This design was run with modified .lib files in place of the original ASAP7 PDK's. Gate delays, capacitances and power were changed (see the excerpt below), so these are not the results of the original ASAP7. The PDK's .lef, .gds and wire RC files are unchanged.

**config.mk**
```make
export PLATFORM = asap7
export DESIGN_NAME = filter_stim_gen
export DESIGN_NICKNAME = d
export VERILOG_FILES = /design/src/rtl/filter_stim_gen.sv
export SDC_FILE = /design/constraint.sdc
export NUM_CORES = 1
export LEC_CHECK = 0
export BUFFER_PORTS_ARGS = -buffer_cell BUFx2_ASAP7_75t_R
export CORE_UTILIZATION = 55
export CORNER = WC
export CTS_CLUSTER_SIZE = 14
export DETAILED_ROUTE_END_ITERATION = 10
export PLACE_DENSITY = 0.83
export SYNTH_ARGS = -nofsm -noshare
export SYNTH_HDL_FRONTEND = slang
export SYNTH_SLANG_ARGS = --single-unit
export WC_NLDM_LIB_FILES = /design/modified/asap7sc7p5t_AO_RVT_SS_nldm_211120.lib /design/modified/asap7sc7p5t_INVBUF_RVT_SS_nldm_220122.lib /design/modified/asap7sc7p5t_OA_RVT_SS_nldm_211120.lib /design/modified/asap7sc7p5t_SIMPLE_RVT_SS_nldm_211120.lib /design/modified/asap7sc7p5t_SEQ_RVT_SS_nldm_220123.lib
```
**constraint.sdc**
```tcl
# times in ps, capacitances in fF
create_clock -name sys_clk -period 2630 [get_ports sys_clk]
set_clock_uncertainty 15 [all_clocks]
set_input_delay 131.5 -clock sys_clk [delete_from_list [all_inputs] [get_ports sys_clk]]
set_output_delay 131.5 -clock sys_clk [all_outputs]
set_load 10 [all_outputs]
```
**src/rtl/filter_stim_gen.sv**
```systemverilog
// On-chip stimulus source for the filter chain: impulse, periodic impulse, step
// or 4-ASK PRBS samples, one per sample strobe, over a start/stop/done run.
module filter_stim_gen #(
  parameter int          WIDTH     = 18,
  parameter int          RUN_LEN   = 256,
  parameter int          PERIOD    = 64,
  parameter logic [14:0] LFSR_SEED = 15'h0001,
  parameter int          CNT_W     = 9
) (
  input  logic                    sys_clk,
  input  logic                    rst,
  input  logic                    smp_en,
  input  logic                    start,
  input  logic                    stop,
  input  logic [1:0]              mode,
  input  logic [WIDTH-2:0]        amp,
  output logic signed [WIDTH-1:0] x_out,
  output logic                    x_valid,
  output logic                    busy,
  output logic                    done,
  output logic [CNT_W-1:0]        smp_cnt
);

  localparam int              PH_W    = $clog2(PERIOD);
  localparam logic [14:0]     SEED    = (LFSR_SEED == 15'h0000) ? 15'h0001 : LFSR_SEED;
  localparam logic [CNT_W-1:0] LAST_N = CNT_W'(RUN_LEN - 1);
  localparam logic [PH_W-1:0] LAST_PH = PH_W'(PERIOD - 1);

  typedef enum logic [1:0] {
    S_IDLE = 2'd0,
    S_RUN  = 2'd1,
    S_DONE = 2'd2
  } state_t;

  state_t            state_r;
  state_t            state_nx_s;
  logic [1:0]        mode_r;
  logic [WIDTH-2:0]  amp_r;
  logic [PH_W-1:0]   phase_r;
  logic [14:0]       lfsr_r;
  logic [WIDTH-2:0]  inner_s;
  logic [WIDTH-1:0]  pos_amp_s;
  logic [WIDTH-1:0]  pos_inner_s;
  logic [WIDTH-1:0]  sample_s;

  // State register
  always_ff @(posedge sys_clk) begin
    if (rst) begin
      state_r <= S_IDLE;
    end else begin
      state_r <= state_nx_s;
    end
  end

  // Next-state decode; stop overrides everything, start is ignored while running
  always_comb begin
    state_nx_s = state_r;
    if (stop) begin
      state_nx_s = S_IDLE;
    end else begin
      case (state_r)
        S_IDLE, S_DONE: begin
          if (start) state_nx_s = S_RUN;
          else       state_nx_s = state_r;
        end
        S_RUN: begin
          if (smp_en && (smp_cnt == LAST_N)) state_nx_s = S_DONE;
          else                               state_nx_s = S_RUN;
        end
        default: state_nx_s = S_IDLE;
      endcase
    end
  end

  // Sample value for the current index; Gray-mapped 4-ASK uses levels +-amp and +-~amp/3
  always_comb begin
    inner_s     = (amp_r >> 2) + (amp_r >> 4) + (amp_r >> 6) + (amp_r >> 8);
    pos_amp_s   = {1'b0, amp_r};
    pos_inner_s = {1'b0, inner_s};
    sample_s    = {WIDTH{1'b0}};
    case (mode_r)
      2'd0: begin
        if (smp_cnt == {CNT_W{1'b0}}) sample_s = pos_amp_s;
        else                          sample_s = {WIDTH{1'b0}};
      end
      2'd1: begin
        if (phase_r == {PH_W{1'b0}}) sample_s = pos_amp_s;
        else                         sample_s = {WIDTH{1'b0}};
      end
      2'd2: sample_s = pos_amp_s;
      2'd3: begin
        case (lfsr_r[1:0])
          2'b00:   sample_s = {WIDTH{1'b0}} - pos_amp_s;
          2'b01:   sample_s = {WIDTH{1'b0}} - pos_inner_s;
          2'b11:   sample_s = pos_inner_s;
          2'b10:   sample_s = pos_amp_s;
          default: sample_s = {WIDTH{1'b0}};
        endcase
      end
      default: sample_s = {WIDTH{1'b0}};
    endcase
  end

  // Registered outputs and run datapath
  always_ff @(posedge sys_clk) begin
    if (rst) begin
      x_out   <= {WIDTH{1'b0}};
      x_valid <= 1'b0;
      busy    <= 1'b0;
      done    <= 1'b0;
      smp_cnt <= {CNT_W{1'b0}};
      mode_r  <= 2'd0;
      amp_r   <= {(WIDTH-1){1'b0}};
      phase_r <= {PH_W{1'b0}};
      lfsr_r  <= SEED;
    end else begin
      busy    <= (state_nx_s == S_RUN);
      done    <= (state_nx_s == S_DONE);
      x_valid <= 1'b0;
      if (stop) begin
        x_out <= {WIDTH{1'b0}};
      end else if (state_r == S_RUN) begin
        if (smp_en) begin
          x_out   <= sample_s;
          x_valid <= 1'b1;
          smp_cnt <= smp_cnt + {{(CNT_W-1){1'b0}}, 1'b1};
          phase_r <= (phase_r == LAST_PH) ? {PH_W{1'b0}} : phase_r + {{(PH_W-1){1'b0}}, 1'b1};
          lfsr_r  <= {lfsr_r[13:0], lfsr_r[14] ^ lfsr_r[13]};
        end else begin
          x_out <= x_out;
        end
      end else if (start) begin
        mode_r  <= mode;
        amp_r   <= amp;
        smp_cnt <= {CNT_W{1'b0}};
        phase_r <= {PH_W{1'b0}};
        lfsr_r  <= SEED;
      end else if ((state_r == S_DONE) && smp_en) begin
        x_out <= {WIDTH{1'b0}};
      end else begin
        x_out <= x_out;
      end
    end
  end

endmodule

```
**asap7_excerpts/config.mk**
```make
# From asap7/config.mk (excerpt)
# The design's config.mk overrides what is set with ?=.
export DONT_USE_CELLS          = *x1p*_ASAP7* *xp*_ASAP7*
export DONT_USE_CELLS          += SDF* ICG*
export IO_PLACER_H             ?= M4
export IO_PLACER_V             ?= M5
export MIN_ROUTING_LAYER       ?= M2
export MIN_CLK_ROUTING_LAYER   ?= M4
export MAX_ROUTING_LAYER       ?= M7
```
**asap7_excerpts/tech.lef**
```lef
# From asap7/lef/asap7_tech_1x_201209.lef (excerpt)
LAYER M2
  TYPE ROUTING ;
  DIRECTION HORIZONTAL ;
  WIDTH 0.018 ;
  PITCH 0.045 0.036 ;
END M2
LAYER M3
  TYPE ROUTING ;
  DIRECTION VERTICAL ;
  PITCH 0.036 ;
  WIDTH 0.018 ;
END M3
LAYER M4
  TYPE ROUTING ;
  DIRECTION HORIZONTAL ;
  PITCH 0.048 ;
  WIDTH 0.024 ;
END M4
LAYER M5
  TYPE ROUTING ;
  DIRECTION VERTICAL ;
  PITCH 0.048 ;
  WIDTH 0.024 ;
END M5
LAYER M6
  TYPE ROUTING ;
  DIRECTION HORIZONTAL ;
  PITCH 0.064 ;
  WIDTH 0.032 ;
END M6
LAYER M7
  TYPE ROUTING ;
  DIRECTION VERTICAL ;
  PITCH 0.064 ;
  WIDTH 0.032 ;
  TYPE ROUTING ;
  DIRECTION VERTICAL ;
END M7
# From asap7/lef/asap7sc7p5t_28_R_1x_220121a.lef (excerpt)
SITE asap7sc7p5t
  CLASS CORE ;
  SIZE 0.054 BY 0.270 ;
END asap7sc7p5t
```
**asap7_excerpts/setRC.tcl**
```tcl
# From asap7/setRC.tcl (excerpt)
# kohm/um and fF/um, for estimates until the routed wires are extracted.
set_layer_rc -layer M2 -resistance 4.62311E-02 -capacitance 1.84542E-01
set_layer_rc -layer M3 -resistance 3.63251E-02 -capacitance 1.53955E-01
set_layer_rc -layer M4 -resistance 2.03083E-02 -capacitance 1.89434E-01
set_layer_rc -layer M5 -resistance 1.93005E-02 -capacitance 1.71593E-01
set_layer_rc -layer M6 -resistance 1.18619E-02 -capacitance 1.76146E-01
set_layer_rc -layer M7 -resistance 1.25311E-02 -capacitance 1.47030E-01
set_wire_rc -signal -resistance 3.23151E-02 -capacitance 1.73323E-01
set_wire_rc -clock -resistance 5.13971E-02 -capacitance 1.44549E-01
```
**asap7_excerpts/modified/cells.lib**
```liberty
/* modified .lib (not the original values) */
/* An excerpt, not the whole library; the values are the modified ones that the flow read. Cells:
   for some kinds of gate, the type with the most instances after synthesis of the first run. It
   also covers part of the worst setup path after layout of the first run. Delay tables are given
   for some arcs of that path, cut to the rows and columns near its slews and loads. Of an arc's
   conditions, only those that set its delay on the path are kept. Further tables are examples, with
   their first few index points only. Units and nominal conditions, the same in each file, are given
   once. Everything else is left out. */
/* /design/modified/asap7sc7p5t_AO_RVT_SS_nldm_211120.lib (modified) */
library (asap7sc7p5t_AO_RVT_SS_nldm_211120) {
  delay_model : table_lookup;
  capacitive_load_unit (1,ff);
  leakage_power_unit : "1pW";
  time_unit : "1ps";
  voltage_unit : "1V";
  nom_voltage : 0.63;
  lu_table_template (delay_template_7x7_x1) {
    variable_1 : input_net_transition;
    variable_2 : total_output_net_capacitance;
  }
  cell (AO21x1_ASAP7_75t_R) {
    area : 0.08748;
    leakage_power () {
      value : 2441.22;
    }
    pin (Y) {
      direction : output;
      function : "(A1 * A2) + (B)";
      timing () {
        related_pin : "A1";
        timing_sense : positive_unate;
        timing_type : combinational;
        cell_rise (delay_template_7x7_x1) {
          index_1 ("5, 10");
          index_2 ("0.72, 1.44, 2.88");
          values ( \
            "25.021, 30.3453, 40.1547", \
            "26.3014, 31.6289, 41.4369" \
          );
        }
      }
    }
    pin (A1) {
      direction : input;
      capacitance : 0.488781;
      rise_capacitance : 0.488781;
      fall_capacitance : 0.481707;
    }
    pin (A2) {
      direction : input;
      capacitance : 0.501839;
      rise_capacitance : 0.501613;
      fall_capacitance : 0.501839;
    }
    pin (B) {
      direction : input;
      capacitance : 0.502684;
      rise_capacitance : 0.499074;
      fall_capacitance : 0.502684;
    }
  }
}
/* /design/modified/asap7sc7p5t_INVBUF_RVT_SS_nldm_220122.lib (modified) */
library (asap7sc7p5t_INVBUF_RVT_SS_nldm_211120) {
  lu_table_template (delay_template_7x7_x1) {
    variable_1 : input_net_transition;
    variable_2 : total_output_net_capacitance;
  }
  cell (BUFx2_ASAP7_75t_R) {
    area : 0.0729;
    leakage_power () {
      value : 2923.15;
    }
    pin (Y) {
      direction : output;
      function : "A";
      timing () {
        related_pin : "A";
        timing_sense : positive_unate;
        timing_type : combinational;
        cell_rise (delay_template_7x7_x1) {
          index_1 ("5, 10");
          index_2 ("1.44, 2.88, 5.76");
          values ( \
            "18.7935, 22.8727, 30.3114", \
            "20.2542, 24.3517, 31.7138" \
          );
        }
      }
    }
    pin (A) {
      direction : input;
      capacitance : 0.501435;
      rise_capacitance : 0.501435;
      fall_capacitance : 0.501311;
    }
  }
  cell (INVx1_ASAP7_75t_R) {
    area : 0.04374;
    leakage_power () {
      value : 869.804;
    }
    pin (Y) {
      direction : output;
      function : "!A";
      timing () {
        related_pin : "A";
        timing_sense : negative_unate;
        timing_type : combinational;
        cell_rise (delay_template_7x7_x1) {
          index_1 ("20, 40, 80");
          index_2 ("5.76, 11.52");
          values ( \
            "39.5938, 70.1231", \
            "45.9378, 76.3744", \
            "58.547, 89.0781" \
          );
        }
      }
    }
    pin (A) {
      direction : input;
      capacitance : 0.682944;
      rise_capacitance : 0.682944;
      fall_capacitance : 0.682172;
    }
  }
}
/* /design/modified/asap7sc7p5t_OA_RVT_SS_nldm_211120.lib (modified) */
library (asap7sc7p5t_OA_RVT_SS_nldm_211120) {
  lu_table_template (delay_template_7x7_x1) {
    variable_1 : input_net_transition;
    variable_2 : total_output_net_capacitance;
  }
  power_lut_template (power_template_7x7_x1) {
    variable_1 : input_transition_time;
    variable_2 : total_output_net_capacitance;
  }
  cell (OA211x2_ASAP7_75t_R) {
    area : 0.11664;
    leakage_power () {
      value : 4422.1;
    }
    pin (Y) {
      direction : output;
      function : "(A1 * B * C) + (A2 * B * C)";
      timing () {
        related_pin : "B";
        timing_sense : positive_unate;
        timing_type : combinational;
        when : "(A1 * !A2 * C)";
        cell_fall (delay_template_7x7_x1) {
          index_1 ("20, 40");
          index_2 ("2.88, 5.76");
          values ( \
            "74.0038, 85.7122", \
            "82.1866, 93.8634" \
          );
        }
      }
      internal_power () {
        related_pin : "C";
        when : "(!A1 * A2 * B)";
        rise_power (power_template_7x7_x1) {
          index_1 ("5, 10");
          index_2 ("1.44, 2.88, 5.76");
          values ( \
            "0.131226, 0.134665, 0.139554", \
            "0.130609, 0.134058, 0.138992" \
          );
        }
      }
    }
    pin (A1) {
      direction : input;
      capacitance : 0.597324;
      rise_capacitance : 0.594071;
      fall_capacitance : 0.597324;
    }
    pin (A2) {
      direction : input;
      capacitance : 0.635452;
      rise_capacitance : 0.635452;
      fall_capacitance : 0.634858;
    }
    pin (B) {
      direction : input;
      capacitance : 0.481723;
      rise_capacitance : 0.481723;
      fall_capacitance : 0.475114;
    }
    pin (C) {
      direction : input;
      capacitance : 0.495206;
      rise_capacitance : 0.495206;
      fall_capacitance : 0.486115;
    }
  }
}
/* /design/modified/asap7sc7p5t_SIMPLE_RVT_SS_nldm_211120.lib (modified) */
library (asap7sc7p5t_SIMPLE_RVT_SS_nldm_211120) {
  lu_table_template (delay_template_7x7_x1) {
    variable_1 : input_net_transition;
    variable_2 : total_output_net_capacitance;
  }
  power_lut_template (power_template_7x7_x1) {
    variable_1 : input_transition_time;
    variable_2 : total_output_net_capacitance;
  }
  cell (AND2x2_ASAP7_75t_R) {
    area : 0.08748;
    leakage_power () {
      value : 2710.15;
    }
    pin (Y) {
      direction : output;
      function : "(A * B)";
    }
    pin (A) {
      direction : input;
      capacitance : 0.572795;
      rise_capacitance : 0.572795;
      fall_capacitance : 0.559557;
    }
    pin (B) {
      direction : input;
      capacitance : 0.627697;
      rise_capacitance : 0.627057;
      fall_capacitance : 0.627697;
    }
  }
  cell (AND5x2_ASAP7_75t_R) {
    area : 0.2916;
    pin (Y) {
      direction : output;
      function : "(A * B * C * D * E)";
      timing () {
        related_pin : "E";
        timing_sense : positive_unate;
        timing_type : combinational;
        cell_fall (delay_template_7x7_x1) {
          index_1 ("10, 20, 40");
          index_2 ("5.76, 11.52");
          values ( \
            "65.0908, 83.0051", \
            "69.0497, 86.947", \
            "78.0759, 95.7941" \
          );
        }
      }
    }
    pin (A) {
      direction : input;
      capacitance : 1.19144;
      rise_capacitance : 1.18813;
      fall_capacitance : 1.19144;
    }
    pin (B) {
      direction : input;
      capacitance : 1.13293;
      rise_capacitance : 1.13293;
      fall_capacitance : 1.09341;
    }
    pin (C) {
      direction : input;
      capacitance : 1.16776;
      rise_capacitance : 1.16776;
      fall_capacitance : 1.12743;
    }
    pin (D) {
      direction : input;
      capacitance : 1.12894;
      rise_capacitance : 1.12894;
      fall_capacitance : 1.07924;
    }
    pin (E) {
      direction : input;
      capacitance : 1.11113;
      rise_capacitance : 1.11113;
      fall_capacitance : 1.06265;
    }
  }
  cell (FAx1_ASAP7_75t_R) {
    area : 0.20412;
    leakage_power () {
      value : 3678.81;
    }
    pin (CON) {
      direction : output;
      function : "(!A * !B) + (!A * !CI) + (!B * !CI)";
      internal_power () {
        related_pin : "CI";
        when : "(!A * B)";
        rise_power (power_template_7x7_x1) {
          index_1 ("5, 10, 20");
          index_2 ("0.72, 1.44, 2.88");
          values ( \
            "0.249327, 0.250215, 0.251384", \
            "0.247807, 0.249341, 0.250802", \
            "0.243946, 0.245857, 0.248184" \
          );
        }
      }
    }
    pin (SN) {
      direction : output;
      function : "(A * B * !CI) + (A * !B * CI) + (!A * B * CI) + (!A * !B * !CI)";
      timing () {
        related_pin : "CI";
        timing_sense : positive_unate;
        timing_type : combinational;
        when : "(!A * B)";
        cell_fall (delay_template_7x7_x1) {
          index_1 ("80, 160, 320");
          index_2 ("0.72, 1.44, 2.88, 5.76, 11.52");
          values ( \
            "80.8543, 105.176, 152.117, 242.453, 425.479", \
            "98.6437, 126.664, 176.726, 268.178, 450.646", \
            "121.85, 156.071, 216.35, 318.579, 504.242" \
          );
        }
      }
      timing () {
        related_pin : "CI";
        timing_sense : non_unate;
        timing_type : combinational;
        cell_fall (delay_template_7x7_x1) {
          index_1 ("80, 160");
          index_2 ("1.44, 2.88, 5.76, 11.52");
          values ( \
            "105.176, 152.117, 242.453, 425.479", \
            "126.664, 176.726, 268.178, 450.646" \
          );
        }
      }
    }
    pin (A) {
      direction : input;
      capacitance : 2.16903;
      rise_capacitance : 2.16903;
      fall_capacitance : 2.16477;
    }
    pin (B) {
      direction : input;
      capacitance : 2.3733;
      rise_capacitance : 2.37199;
      fall_capacitance : 2.3733;
    }
    pin (CI) {
      direction : input;
      capacitance : 1.80097;
      rise_capacitance : 1.79503;
      fall_capacitance : 1.80097;
    }
  }
  cell (NAND2x1_ASAP7_75t_R) {
    area : 0.08748;
    leakage_power () {
      value : 1774.63;
    }
    pin (Y) {
      direction : output;
      function : "(!A) + (!B)";
      timing () {
        related_pin : "A";
        timing_sense : negative_unate;
        timing_type : combinational;
        cell_rise (delay_template_7x7_x1) {
          index_1 ("160, 320");
          index_2 ("0.72, 1.44, 2.88");
          values ( \
            "52.0911, 62.8965, 80.4628", \
            "71.2806, 85.8608, 110.131" \
          );
        }
      }
    }
    pin (A) {
      direction : input;
      capacitance : 1.14687;
      rise_capacitance : 1.14687;
      fall_capacitance : 1.1066;
    }
    pin (B) {
      direction : input;
      capacitance : 1.14631;
      rise_capacitance : 1.1462;
      fall_capacitance : 1.14631;
    }
  }
  cell (NOR2x1_ASAP7_75t_R) {
    area : 0.08748;
    leakage_power () {
      value : 2826.79;
    }
    pin (Y) {
      direction : output;
      function : "(!A * !B)";
      timing () {
        related_pin : "A";
        timing_sense : negative_unate;
        timing_type : combinational;
        cell_rise (delay_template_7x7_x1) {
          index_1 ("5, 10, 20");
          index_2 ("0.72, 1.44");
          values ( \
            "13.2475, 17.6651", \
            "14.798, 19.2483", \
            "17.4821, 21.9657" \
          );
        }
      }
    }
    pin (A) {
      direction : input;
      capacitance : 0.855587;
      rise_capacitance : 0.830914;
      fall_capacitance : 0.855587;
    }
    pin (B) {
      direction : input;
      capacitance : 0.869645;
      rise_capacitance : 0.869645;
      fall_capacitance : 0.868077;
    }
  }
  cell (OR3x1_ASAP7_75t_R) {
    area : 0.08748;
    leakage_power () {
      value : 1898.75;
    }
    pin (Y) {
      direction : output;
      function : "(A) + (B) + (C)";
      timing () {
        related_pin : "C";
        timing_sense : positive_unate;
        timing_type : combinational;
        cell_fall (delay_template_7x7_x1) {
          index_1 ("20, 40");
          index_2 ("0.72, 1.44");
          values ( \
            "39.3463, 44.0392", \
            "42.4673, 47.1545" \
          );
        }
      }
    }
    pin (A) {
      direction : input;
      capacitance : 0.499753;
      rise_capacitance : 0.499753;
      fall_capacitance : 0.499079;
    }
    pin (B) {
      direction : input;
      capacitance : 0.464922;
      rise_capacitance : 0.458921;
      fall_capacitance : 0.464922;
    }
    pin (C) {
      direction : input;
      capacitance : 0.465396;
      rise_capacitance : 0.457266;
      fall_capacitance : 0.465396;
    }
  }
  cell (XOR2x2_ASAP7_75t_R) {
    area : 0.16038;
    leakage_power () {
      value : 4147.33;
    }
    pin (Y) {
      direction : output;
      function : "(A * !B) + (!A * B)";
      timing () {
        related_pin : "A";
        timing_sense : positive_unate;
        timing_type : combinational;
        when : "!B";
        cell_rise (delay_template_7x7_x1) {
          index_1 ("5, 10");
          index_2 ("1.44, 2.88, 5.76");
          values ( \
            "27.8611, 33.0108, 41.8836", \
            "29.0896, 34.2283, 43.0949" \
          );
        }
      }
    }
    pin (A) {
      direction : input;
      capacitance : 0.881145;
      rise_capacitance : 0.814847;
      fall_capacitance : 0.881145;
    }
    pin (B) {
      direction : input;
      capacitance : 0.937202;
      rise_capacitance : 0.937202;
      fall_capacitance : 0.928878;
    }
  }
}
/* /design/modified/asap7sc7p5t_SEQ_RVT_SS_nldm_220123.lib (modified) */
library (asap7sc7p5t_SEQ_RVT_SS_nldm_220123) {
  lu_table_template (delay_template_7x7) {
    variable_1 : input_net_transition;
    variable_2 : total_output_net_capacitance;
  }
  power_lut_template (passive_power_template_7x1) {
    variable_1 : input_transition_time;
  }
  cell (DFFHQNx1_ASAP7_75t_R) {
    area : 0.2916;
    leakage_power () {
      value : 7618.74;
    }
    pin (QN) {
      direction : output;
      function : "IQN";
      timing () {
        related_pin : "CLK";
        timing_sense : non_unate;
        timing_type : rising_edge;
        cell_fall (delay_template_7x7) {
          index_1 ("20, 40");
          index_2 ("1.44, 2.88, 5.76");
          values ( \
            "55.3949, 64.1595, 76.9247", \
            "59.9694, 68.736, 81.5035" \
          );
        }
      }
    }
    pin (CLK) {
      direction : input;
      capacitance : 0.424306;
      rise_capacitance : 0.424239;
      fall_capacitance : 0.424306;
      internal_power () {
        when : "(!D * !QN)";
        fall_power (passive_power_template_7x1) {
          index_1 ("5, 10, 20");
          values ( \
            "0.415198, 0.413263, 0.409494" \
          );
        }
      }
    }
    pin (D) {
      direction : input;
      capacitance : 0.49849;
      rise_capacitance : 0.49849;
      fall_capacitance : 0.492724;
    }
    ff (IQN,IQNN) {
      clocked_on : "CLK";
      next_state : "!D";
    }
  }
}
```
# results with the modified .lib
After elaboration in Yosys (flattened, before gate mapping)
Index checks and enable logic that the tools add are counted.

storage, ports and cells
  bits of input ports = 24
  output and inout port bits = 30
  register bits after elaboration = 72

cells by class
  bitwise operators = 3
  reductions and logical operators = 15
  eq/ne operators = 14
  multiplexer cells = 23
  add/sub/neg operators = 7

operator list
  operator               count
  $pmux 18 s4            2
  $mux 18                4
  $mux 15                3
  $sub 1x17->18 const A  2
  $mux 17                2
  $mux 9                 3
  $mux 6                 4
  $add 16x11->17         1
  $add 17x9->17          1
  $add 15x13->16         1
  $eq 2x2->1 const B     6
  $add 9x1->9 const B    1
  $eq 9x8->1 const B     1
  $logic_not 9->1        1
  $reduce_and 3->1       3
  $eq 2x1->1 const B     4
  $add 6x1->6 const B    1
  $eq 6x6->1 const B     1
  $logic_not 2->1        3
  $logic_not 6->1        1
  $mux 2                 3
  $pmux 2 s2             1
  $reduce_bool 2->1      2
  $reduce_or 2->1        2
  other kinds (7)        9

Depth between registers and ports, before layout
Gate-level depths: netlist of the first run.

  depth in word-level cells = 8
  gate-level depth with buffers = 18
  depth with buffers taken out = 15

Worst setup path after synthesis of the first run
OpenSTA, ideal clock, no wires.

  kind = register to register
  start = register amp_r[8]
  end = register x_out[16]
  required time = 2607.7 ps
  cell stages (with the launch flop) = 17
  period minus slack after synthesis = 1130.7 ps
  arrival time = 1108.4 ps
  path slack = 1499.3 ps
  setup time = 7.3 ps
  cells stage by stage = DFFHQNx1 > BUFx12f > INVx1 > FAx1 > INVx1 > FAx1 > FAx1 > INVx1 > OR3x1 > OA211x2 > OA211x2 > AND3x4 > AND5x2 > AND5x2 > AND3x4 > OA211x2 > OA211x2

on the way
  word-level cells in the longest chain between the ends = 8
  elaborated cells on any way between the ends = 9
  those cells by class = add/sub: 5; mux: 4

RTL lines
  element                   RTL line  RTL
  start: declaration        38        logic [WIDTH-2:0] amp_r;
  start signal: assignment  113       amp_r <= {(WIDTH-1){1'b0}};
  start signal: assignment  134       amp_r <= amp;
  $add 15x13->16            77        inner_s = (amp_r >> 2) + (amp_r >> 4) + (amp_r >> 6) + (amp_r >> 8);
  $add 16x11->17            77
  $add 17x9->17             77
  $sub 1x17->18             94        2'b01: sample_s = {WIDTH{1'b0}} - pos_inner_s;
  $pmux 18 s4 *             92        case (lfsr_r[1:0])
  $pmux 18 s4 *             81        case (mode_r)
  $mux 18 *                 123       if (smp_en) begin
  $mux 18 *                 122       end else if (state_r == S_RUN) begin
  end signal: assignment    121       x_out <= {WIDTH{1'b0}};
  end signal: assignment    124       x_out <= sample_s;
  end signal: assignment    130       x_out <= x_out;
  end: declaration          17        output logic signed [WIDTH-1:0] x_out,

Every way passes the cells marked *; elsewhere a longest branch is shown, timed or not. The select of a mux whose other input is x is not followed.
A chain may end at the register's enable or synchronous reset.

Worst setup path in the final report of the first run
  start = register amp_r[7]
  end = register x_out[16]

The elaborated chain is that of the path after synthesis.

Cells and area after synthesis of the first run, for the excerpt's cell types
instances and area
  cell type         count  area (µm²)
  INVx1             82     3.587
  DFFHQNx1          70     20.412
  OR3x1             44     3.849
  AND2x2            41     3.587
  OA211x2           36     4.199
  NAND2x1           35     3.062
  AO21x1            34     2.974
  NOR2x1            33     2.887
  BUFx2             28     2.041
  FAx1              21     4.287
  XOR2x2            20     3.208
  AND5x2            2      0.583
  other types (35)  260    31.070
  all cells         706    85.745

Worst setup path after layout of the first run, arc by arc
Extracted parasitics: loads include the wires, and delays are computed at the effective capacitance, not at the whole load.

start of the path
  kind = register to register
  launch clock arrival = 68.4 ps

arcs
  cell type  pins       edges         wire delay to the input (ps)  input slew (ps)  fanout  load (fF)  cell delay (ps)  output arrival (ps)
  DFFHQNx1   CLK -> QN  rise -> fall  0.0                           24.9             4       4.41       71.8             140.3
  INVx1      A -> Y     fall -> rise  0.3                           48.5             4       7.52       57.7             198.2
  FAx1       CI -> SN   rise -> fall  0.5                           97.6             1       1.89       124.5            323.2
  FAx1       CI -> SN   fall -> fall  0.1                           102.4            6       5.79       247.7            571.0
  NAND2x1    A -> Y     fall -> rise  0.4                           196.0            1       1.87       73.7             645.1
  FAx1       CI -> SN   rise -> rise  0.1                           82.4             2       1.25       92.8             738.0
  INVx1      A -> Y     rise -> fall  0.1                           103.6            1       0.50       20.0             758.0
  OR3x1      C -> Y     fall -> fall  0.0                           21.9             2       1.11       42.1             800.2
  OA211x2    C -> Y     fall -> fall  0.1                           21.6             3       1.89       72.8             873.1
  OA211x2    B -> Y     fall -> fall  0.1                           30.8             3       3.18       79.5             952.7
  AND3x4     C -> Y     fall -> fall  0.3                           38.7             6       5.70       68.3             1021.4
  AND5x2     E -> Y     fall -> fall  0.5                           30.4             4       4.02       68.1             1090.0
  AND5x2     C -> Y     fall -> fall  0.5                           35.0             5       5.09       68.1             1158.6
  AND3x4     C -> Y     fall -> fall  0.3                           41.5             3       3.23       64.2             1223.2
  OA211x2    A1 -> Y    fall -> fall  0.2                           22.9             1       0.91       58.8             1282.2
  OA211x2    A2 -> Y    fall -> fall  0.1                           25.1             1       0.70       58.9             1341.2

end of the path
  arrival time = 1341.3 ps
  required time = 2678.3 ps
  path slack = 1337.0 ps

# results with the modified .lib
==> results.cfg, run 1 <==
[status]
outcome = finished, final reports clean

[critical_path]
cp-start-kind = flop
path_max_fanout = 6
required_ps = 2678
end_kind = flop
critical_path_arrival_ps = 1341
timing.rr.start = amp_r[7]
worst-setup-path-type = reg -> reg
critPathLaunch = amp_r[7]

[cells_and_area]
area_delta_synth_final_pct = 5.067
layout-drive-gt1-share_pct = 38.15
stdcell_count = 824
antennaDiodeCount = 0
fin_nets = 775
nFillCells = 824

[sta]
timing.slew.headroom_pct = 7.121
hold_viol_final = 0
final-setup-viol-count = 0
drv_slew = 0
tightest_slew_ps = 297.2
period_needed_ps = 1293
rsz0062_at_grt = no
fin_setup_tns_ps = 0
fin_crit_sh_pct = 49.16
fmax_ghz = 0.7734

[synthesis]
syn_area_um2 = 85.75
seq_area_frac_synth_pct = 23.81
ys_ff_latch = 70
avgSynthCellArea_um2 = 0.1215
syn_nets = 751
synth_common_cells = 82 x INVx1, 70 x DFFHQNx1, 44 x OR3x1, 41 x AND2x2
async_flop_share_pct = 0
synth_cell_types = 47
yosysWarnings = 1
yosys_most_used_dff = DFFHQNx1
synth_top_area_share_pct = 23.81
yosys.area.top_type = DFFHQNx1
synth.most_common_cell = INVx1
synth_area_leaders = DFFHQNx1 24%, FAx1 5.0%, OA211x2 4.9%
synthCells = 706

[clocking]
cts_max_level = 3
cts_buffer_depth = 2
cts_setup_buffers = 0
cts.sinks = 70
root_buffer = BUFx4
clkTransAtPathRegs_ps = 26
cts_tree = done
ctsHoldBuffers = 0
numCtsBuffers = 9
ctsResizeCount = 0
clk_latency_ps = 69

[power]
p_total_uw = 87.88
ir_worst_vdd_uv = 360.3
powerDensity_nw_per_um2 = 975.5
p_leak_nw = 1949

[grt]
grt-ovfl-total = 0
grt_max_degree = 29
grt_pass1_wl_um = 2880
grt_pass1_vias = 5922
grt_usage_pct = 10.57

[routing]
vias = 6484
drt_iter0_drc = 200
final_antenna_net_count = 0
drtPass1Iterations = 4
post_drt_wl_per_cell_um = 2.194
vias_per_cell = 7.869
drcViolationCount = 0
wl_um = 1808

[floorplan]
die_x_um = 14.49
die_area_um2 = 209.8
ios = 54
std_cell_rows = 45
start_util_pct = 56.82
dieHeight_um = 14.49
coreArea_um2 = 150.9

[min_path]
hold_start = lfsr_r[2]
hold_class = reg -> reg

[placement]
dp_cells = 809
port_buffers = 53
hpwl_um = 1403
gp_congestion = 0.5998

[job]
max-cap-violations = 0
metal layers:
layer / track usage, % / routed length [um] / vias to the layer above
M7: 0 / 0 / -
M6: 0 / 0 / 0
M5: 2.829 / 51 / 0
M4: 3.150 / 219 / 56
M3: 20.91 / 887 / 450
M2: 24.49 / 649 / 3531
M1: - / - / 2447
worst max-delay path, stage by stage, from the launching register on:
cell	delay (ps)
DFFHQNx1	72
INVx1	58
FAx1	125
FAx1	248
NAND2x1	74
FAx1	93
INVx1	20
OR3x1	42
OA211x2	73
OA211x2	80
AND3x4	68
AND5x2	68
AND5x2	68
AND3x4	64
OA211x2	59
OA211x2	59
sequential cells by signal, summed over array words and instances, names as in the netlist:
signal	count
amp_r	17
busy	1
lfsr_r	15
mode_r	2
phase_r	6
smp_cnt	9
state_r	1
x_out	18
x_valid	1
area by class of cell:
class | count | area, um2 | area share, %
flip-flops and latches | 70 | 20.41 | 22.66
repair buffers | 58 | 4.228 | 4.693
well taps | 90 | 2.624 | 2.913
inverters | 82 | 3.587 | 3.981
multi-input cells | 509 | 57.53 | 63.86
clock buffers | 13 | 1.589 | 1.764
clock inverters | 2 | 0.1166 | 0.1295
placed cells by master, fill, tap and decap left out, types with 20 or more instances in the layout:
| master | synthesis | routed |
|---|---|---|
| AND2x2 | 41 | 41 |
| AND3x1 | 34 | 34 |
| AO21x1 | 34 | 34 |
| BUFx2 | 28 | 60 |
| DFFHQNx1 | 70 | 70 |
| FAx1 | 21 | 21 |
| INVx1 | 82 | 82 |
| NAND2x1 | 35 | 35 |
| NOR2x1 | 33 | 33 |
| OA211x2 | 36 | 36 |
| OA21x2 | 36 | 36 |
| OAI21x1 | 29 | 29 |
| OR2x2 | 26 | 26 |
| OR3x1 | 44 | 44 |
| XOR2x2 | 20 | 20 |
metrics by stage:
step / cell area [um2] / setup slack (ps) / util, % / hold slack [ps]
2_1_floorplan: 85.75 / 1499 / - / 67.71
3_3_place_gp: 88.38 / 1365 / 58.57 / 69.41
3_5_place_dp: 88.38 / 1343 / 58.57 / 69.69
4_1_cts: 90.09 / 1338 / 59.70 / 67.33
5_1_grt: 90.09 / 1299 / 59.70 / 71.30
6_report: 90.09 / 1337 / 59.70 / 68.09
final timing paths:
path	end	slack, ps	depth (start not counted)
setup / recovery	x_out[16]	1337	15
hold / removal	lfsr_r[3]	68	2
setup reg to reg	x_out[16]	1337	15
hold reg to reg	lfsr_r[3]	68	2
kinds of logic after synthesis:
group,synth area share (%)
xor gates and xnor gates,7.312
adders and majority gates,6.070
buffers and inverters,9.097
DFF,23.81
AOI/OAI and AO/OA,26.34
and+or+nand+nor,27.38
report_power, final:
group	total (mW)	switching, mW	internal [mW]
Combinational	0.0412	0.0190	0.0208
Clock	0.0213	0.00853	0.0127
Sequential	0.0254	0.00146	0.0235
Total	0.0879	0.0290	0.0570
(Power assumes the default switching activity.)
==> inputs of run 2 (changes only) <==
- clock period: 2630 -> 1276 ps (I/O delays scaled with it)
# results with the modified .lib
==> run 2 against run 1 <==
Net effect: largest cell class unchanged; total power rose by 110%; global-route usage rose by 0.12 points; utilization up 0.35 points; combinational power is 100% higher; hold slack worse by 34 ps.
==> results.cfg, run 2 (synthesis gave the netlist of run 1 again) <==
[routing]
drcViolationCount = 0
post_drt_wl_per_cell_um = 2.183
wl_um = 1812
drt_iter0_drc = 176
vias = 6574
wl_m3_um = 891
final_antenna_net_count = 0
vias_per_cell = 7.920
m2_length_um = 653
drtPass1Iterations = 4
wl_m4_um = 218

[floorplan]
dieHeight_um = 14.49
die_x_um = 14.49
start_util_pct = 56.82
ios = 54
die_area_um2 = 209.8
coreArea_um2 = 150.9
std_cell_rows = 45

[power]
p_leak_nw = 1961
p_int_uw = 118.6
pwr-share-comb_pct = 46.1
power_frac_seq_pct = 28.3
power_switching_uw = 62.18
clock_power_share_pct = 25.6
powerDensity_nw_per_um2 = 2016
p_total_uw = 182.7
ir_worst_vdd_uv = 664.8
swShare_pct = 34.03

[grt]
grt_usage_pct = 10.69
grt_max_degree = 29
grt-ovfl-total = 0
grt_pass1_wl_um = 2924
grt_pass1_vias = 5977

[critical_path]
worst-setup-path-type = reg -> reg
end_kind = flop
worst-path-buf-inv = 3
crit_path_cell_trace = INVx1 -> FAx1 -> INVx1 -> FAx1 -> FAx1 -> INVx1 -> OR3x1 -> OA211x2 -> OA211x2 -> AND3x4 -> AND5x2 -> AND5x2 -> AND3x4 -> OA211x2 -> OA211x2
critical_path_arrival_ps = 1246
cp_slowest_cell = FAx1
cp-start-kind = flop
slowest_delay_ps = 200
crit_top_cell = OA211x2
cp_top_family = adder cells
path_max_fanout = 6
required_ps = 1326

[cells_and_area]
antennaDiodeCount = 0
regMostFlops = x_out
largest_register_ffs = 18
layout-drive-gt1-share_pct = 38.65
final_cell_mix = 82 x INVx1, 70 x DFFHQNx1, 64 x BUFx2
reg.largest.list = x_out: 18 flops, amp_r: 17 flops, lfsr_r: 15 flops
mostFrequentLayoutCell = INVx1
fin_nets = 780
area_delta_synth_final_pct = 5.679

[clocking]
ctsHoldBuffers = 0
cts_buffer_depth = 2
root_buffer = BUFx4
cts_max_level = 3
cts_tree = done
numCtsBuffers = 9
cts_setup_buffers = 0
ctsResizeCount = 0
clkTransAtPathRegs_ps = 29
cts.sinks = 70
clk_latency_ps = 71

[placement]
hpwl_um = 1379
gp_congestion = 0.6052
port_buffers = 53
post-place-ws_ps = 91.25

[sta]
timing.slew.headroom_pct = 17.11
fin_setup_tns_ps = 0
drv_slew = 0
period_needed_ps = 1196
layout_setup_ws_ps = 79.66
hold_viol_final = 0
fin_crit_sh_pct = 93.76
rsz0062_at_grt = no
fmax_ghz = 0.8359
final-setup-viol-count = 0
tightest_slew_ps = 265.3

[status]
outcome = finished, final reports clean

[min_path]
hold_class = in -> reg

[job]
max-cap-violations = 0
run 2: cell types whose count changed in the layout (fill, tap and decap cells not counted), sizes merged:
cell | previous run | this run
BUF | 71 | 75
INV | 84 | 86
run 2: area by class of cell:
type	count	area [um2]
fill	789	60.29
tap	90	2.624
inverter	82	3.587
clock buffer	12	1.516
clock inverter	4	0.3499
timing repair buffer	63	4.593
sequential	70	20.41
multi-input combinational	509	57.53
run 2: worst paths after layout:
kind,end,slack (ps),start,depth (start not counted)
hold reg to reg,lfsr_r[4],68,lfsr_r[3],2
setup / recovery,x_out[16],80,amp_r[6],15
setup reg to reg,x_out[16],80,amp_r[6],15
hold / removal,amp_r[0],34,amp[0],2
run 2: power by group through the flow:
stage                     combinational (mW)  clock, mW  sequential (mW)
after detailed placement              0.0832          0           0.0533
after global routing                  0.0874     0.0490           0.0517
after global placement                0.0823          0           0.0532
after floorplan                       0.0798          0           0.0519
final                                 0.0843     0.0468           0.0516
after CTS                             0.0834     0.0469           0.0516
run 2: per-stage QoR:
stage,hold WS (ps),utilization [%],std cells,instance area (um2)
3_5_place_dp,70.10,58.71,812,88.60
4_1_cts,33.02,59.95,828,90.47
6_report,34.36,60.05,830,90.61
2_1_floorplan,67.71,-,706,85.75
5_1_grt,29.36,60.05,830,90.61
3_3_place_gp,69.25,58.71,812,88.60
run 2: worst register-to-register path: stages (launching register included):
cell,delay (ps)
DFFHQNx1,73
INVx1,57
FAx1,90
INVx1,28
FAx1,200
FAx1,124
INVx1,21
OR3x1,42
OA211x2,74
OA211x2,80
AND3x4,68
AND5x2,69
AND5x2,68
AND3x4,64
OA211x2,58
OA211x2,58
run 2: routing by layer:
metal / up-vias / track usage, % / part of all wire (%)
M2: 3551 / 24.64 / 36
M4: 58 / 3.301 / 12
M7: - / 0 / 0
M1: 2457 / - / -
M3: 508 / 21.28 / 49
M5: 0 / 2.692 / 2.7
M6: 0 / 0 / 0
==> inputs of run 3 (changes only) <==
- CTS_BUF_LIST: default -> BUFx2_ASAP7_75t_R BUFx4_ASAP7_75t_R BUFx8_ASAP7_75t_R
# results with the modified .lib
==> run 3 against run 2 <==
Net effect: sequential cell count did not move; hold slack improved by 0.22 ps; highest routed layer unchanged; total power fell by 4.7%; final cell count did not move; global-route usage shrank 0.067 points; design area down 0.42%; sequential power about the same; routed wire length is 0.44% lower; critical path depth unchanged; combinational power hardly changed; largest cell class unchanged; clock power down 18%; maximum frequency increased by 0.63%.
==> results.cfg, run 3 (synthesis gave the netlist of run 1 again) <==
[power]
pwr-share-comb_pct = 48.4
ir_worst_vdd_uv = 657.5
power_switching_uw = 62.03
power_frac_seq_pct = 29.7
powerDensity_nw_per_um2 = 1930
p_int_uw = 110.2
swShare_pct = 35.62
p_leak_nw = 1946
clock_power_share_pct = 22.0

[routing]
drtPass1Iterations = 4
drcViolationCount = 0
vias_per_cell = 7.886
wl_um = 1804
vias = 6545
final_antenna_net_count = 0
drt_iter0_drc = 182
post_drt_wl_per_cell_um = 2.173

[critical_path]
end_kind = flop
path_max_fanout = 6
cp-start-kind = flop
critical_path_arrival_ps = 1239
worst-setup-path-type = reg -> reg
required_ps = 1326

[grt]
grt-ovfl-total = 0
grt_usage_pct = 10.62
grt_pass1_wl_um = 2914
grt_max_degree = 29
grt_pass1_vias = 5974

[sta]
tightest_slew_ps = 265.5
fmax_ghz = 0.8412
hold_viol_final = 0
fin_setup_tns_ps = 0
period_needed_ps = 1189
fin_crit_sh_pct = 93.17
final-setup-viol-count = 0
drv_slew = 0
rsz0062_at_grt = no
timing.slew.headroom_pct = 17.03

[floorplan]
coreArea_um2 = 150.9
die_area_um2 = 209.8
dieHeight_um = 14.49
std_cell_rows = 45
ios = 54
die_x_um = 14.49
start_util_pct = 56.82

[cells_and_area]
nFillCells = 785
final_util_pct = 59.80
antennaDiodeCount = 0
largest_register_ffs = 18
mostFrequentLayoutCell = INVx1
layout-drive-gt1-share_pct = 38.65
regMostFlops = x_out
area_delta_synth_final_pct = 5.237
reg.largest.list = x_out: 18 flops, amp_r: 17 flops, lfsr_r: 15 flops
final_cell_mix = 82 x INVx1, 70 x DFFHQNx1, 64 x BUFx2
fin_nets = 780

[job]
max-cap-violations = 0

[clocking]
ctsResizeCount = 0
clk_latency_ps = 71
numCtsBuffers = 9
ctsHoldBuffers = 0
clkTransAtPathRegs_ps = 29
cts_max_level = 3
cts_setup_buffers = 0
cts_tree = done
root_buffer = BUFx4
cts.sinks = 70
cts_buffer_depth = 2

[status]
outcome = finished, final reports clean

[placement]
port_buffers = 53
hpwl_um = 1379
gp_congestion = 0.6052

[min_path]
hold_class = in -> reg
## run 3: cell count changes in the layout (fill, tap and decap cells not counted)
cell,delta
BUFx12f,-2
INVx3,+2
## run 3: final cells by class
cell class                      instances  area [um2]  share of cell area (%)
Tap cell                               90       2.624                   2.908
Sequential cell                        70       20.41                   22.62
Timing Repair Buffer                   63       4.593                   5.090
Multi-Input combinational cell        509       57.53                   63.76
Clock inverter                          6      0.4957                  0.5494
Inverter                               82       3.587                   3.975
Clock buffer                           10      0.9914                   1.099
## run 3: through the flow
| step | setup slack [ps] | cell area (um2) | hold WS, ps | total power, mW | instances |
|---|---|---|---|---|---|
| final | 87.16 | 90.24 | 34.58 | 0.1741 | 830 |
| after floorplan | 145.3 | 85.75 | 67.71 | 0.1317 | 706 |
| after global routing | 52.52 | 90.24 | 29.50 | 0.1794 | 830 |
| after global placement | 111.3 | 88.60 | 69.25 | 0.1355 | 812 |
| after detailed placement | 91.25 | 88.60 | 70.10 | 0.1365 | 812 |
| after CTS | 87.85 | 90.09 | 33.30 | 0.1733 | 828 |
## run 3: routing by layer
metal	global-route usage (%)	routed length [um]	up-vias
M3	21.09	893	516
M4	3.338	227	50
M7	0	0	-
M6	0	0	0
M5	2.633	44	0
M2	24.54	639	3523
M1	-	-	2456
## run 3: power groups by stage
stage | clock network [mW] | registers, mW | logic (mW)
after global placement | 0 | 0.0532 | 0.0823
after detailed placement | 0 | 0.0533 | 0.0832
final | 0.0382 | 0.0516 | 0.0843
after floorplan | 0 | 0.0519 | 0.0798
after global routing | 0.0403 | 0.0517 | 0.0874
after CTS | 0.0383 | 0.0516 | 0.0834
## run 3: worst paths after layout
path | start | end | slack [ps] | cells past startpoint
worst max-delay path | amp_r[6] | x_out[16] | 87 | 15
worst min-delay path | amp[0] | amp_r[0] | 35 | 2
worst max register to register | amp_r[6] | x_out[16] | 87 | 15
worst min register to register | lfsr_r[3] | lfsr_r[4] | 68 | 2
## run 3: worst max-delay path, cell delays in order (launching register included)
cell and delay (ps):
DFFHQNx1 73, INVx1 57, FAx1 89, INVx1 28, FAx1 197, FAx1 120, INVx1 21, OR3x1 42
OA211x2 74, OA211x2 80, AND3x4 68, AND5x2 68, AND5x2 68, AND3x4 64, OA211x2 58, OA211x2 58
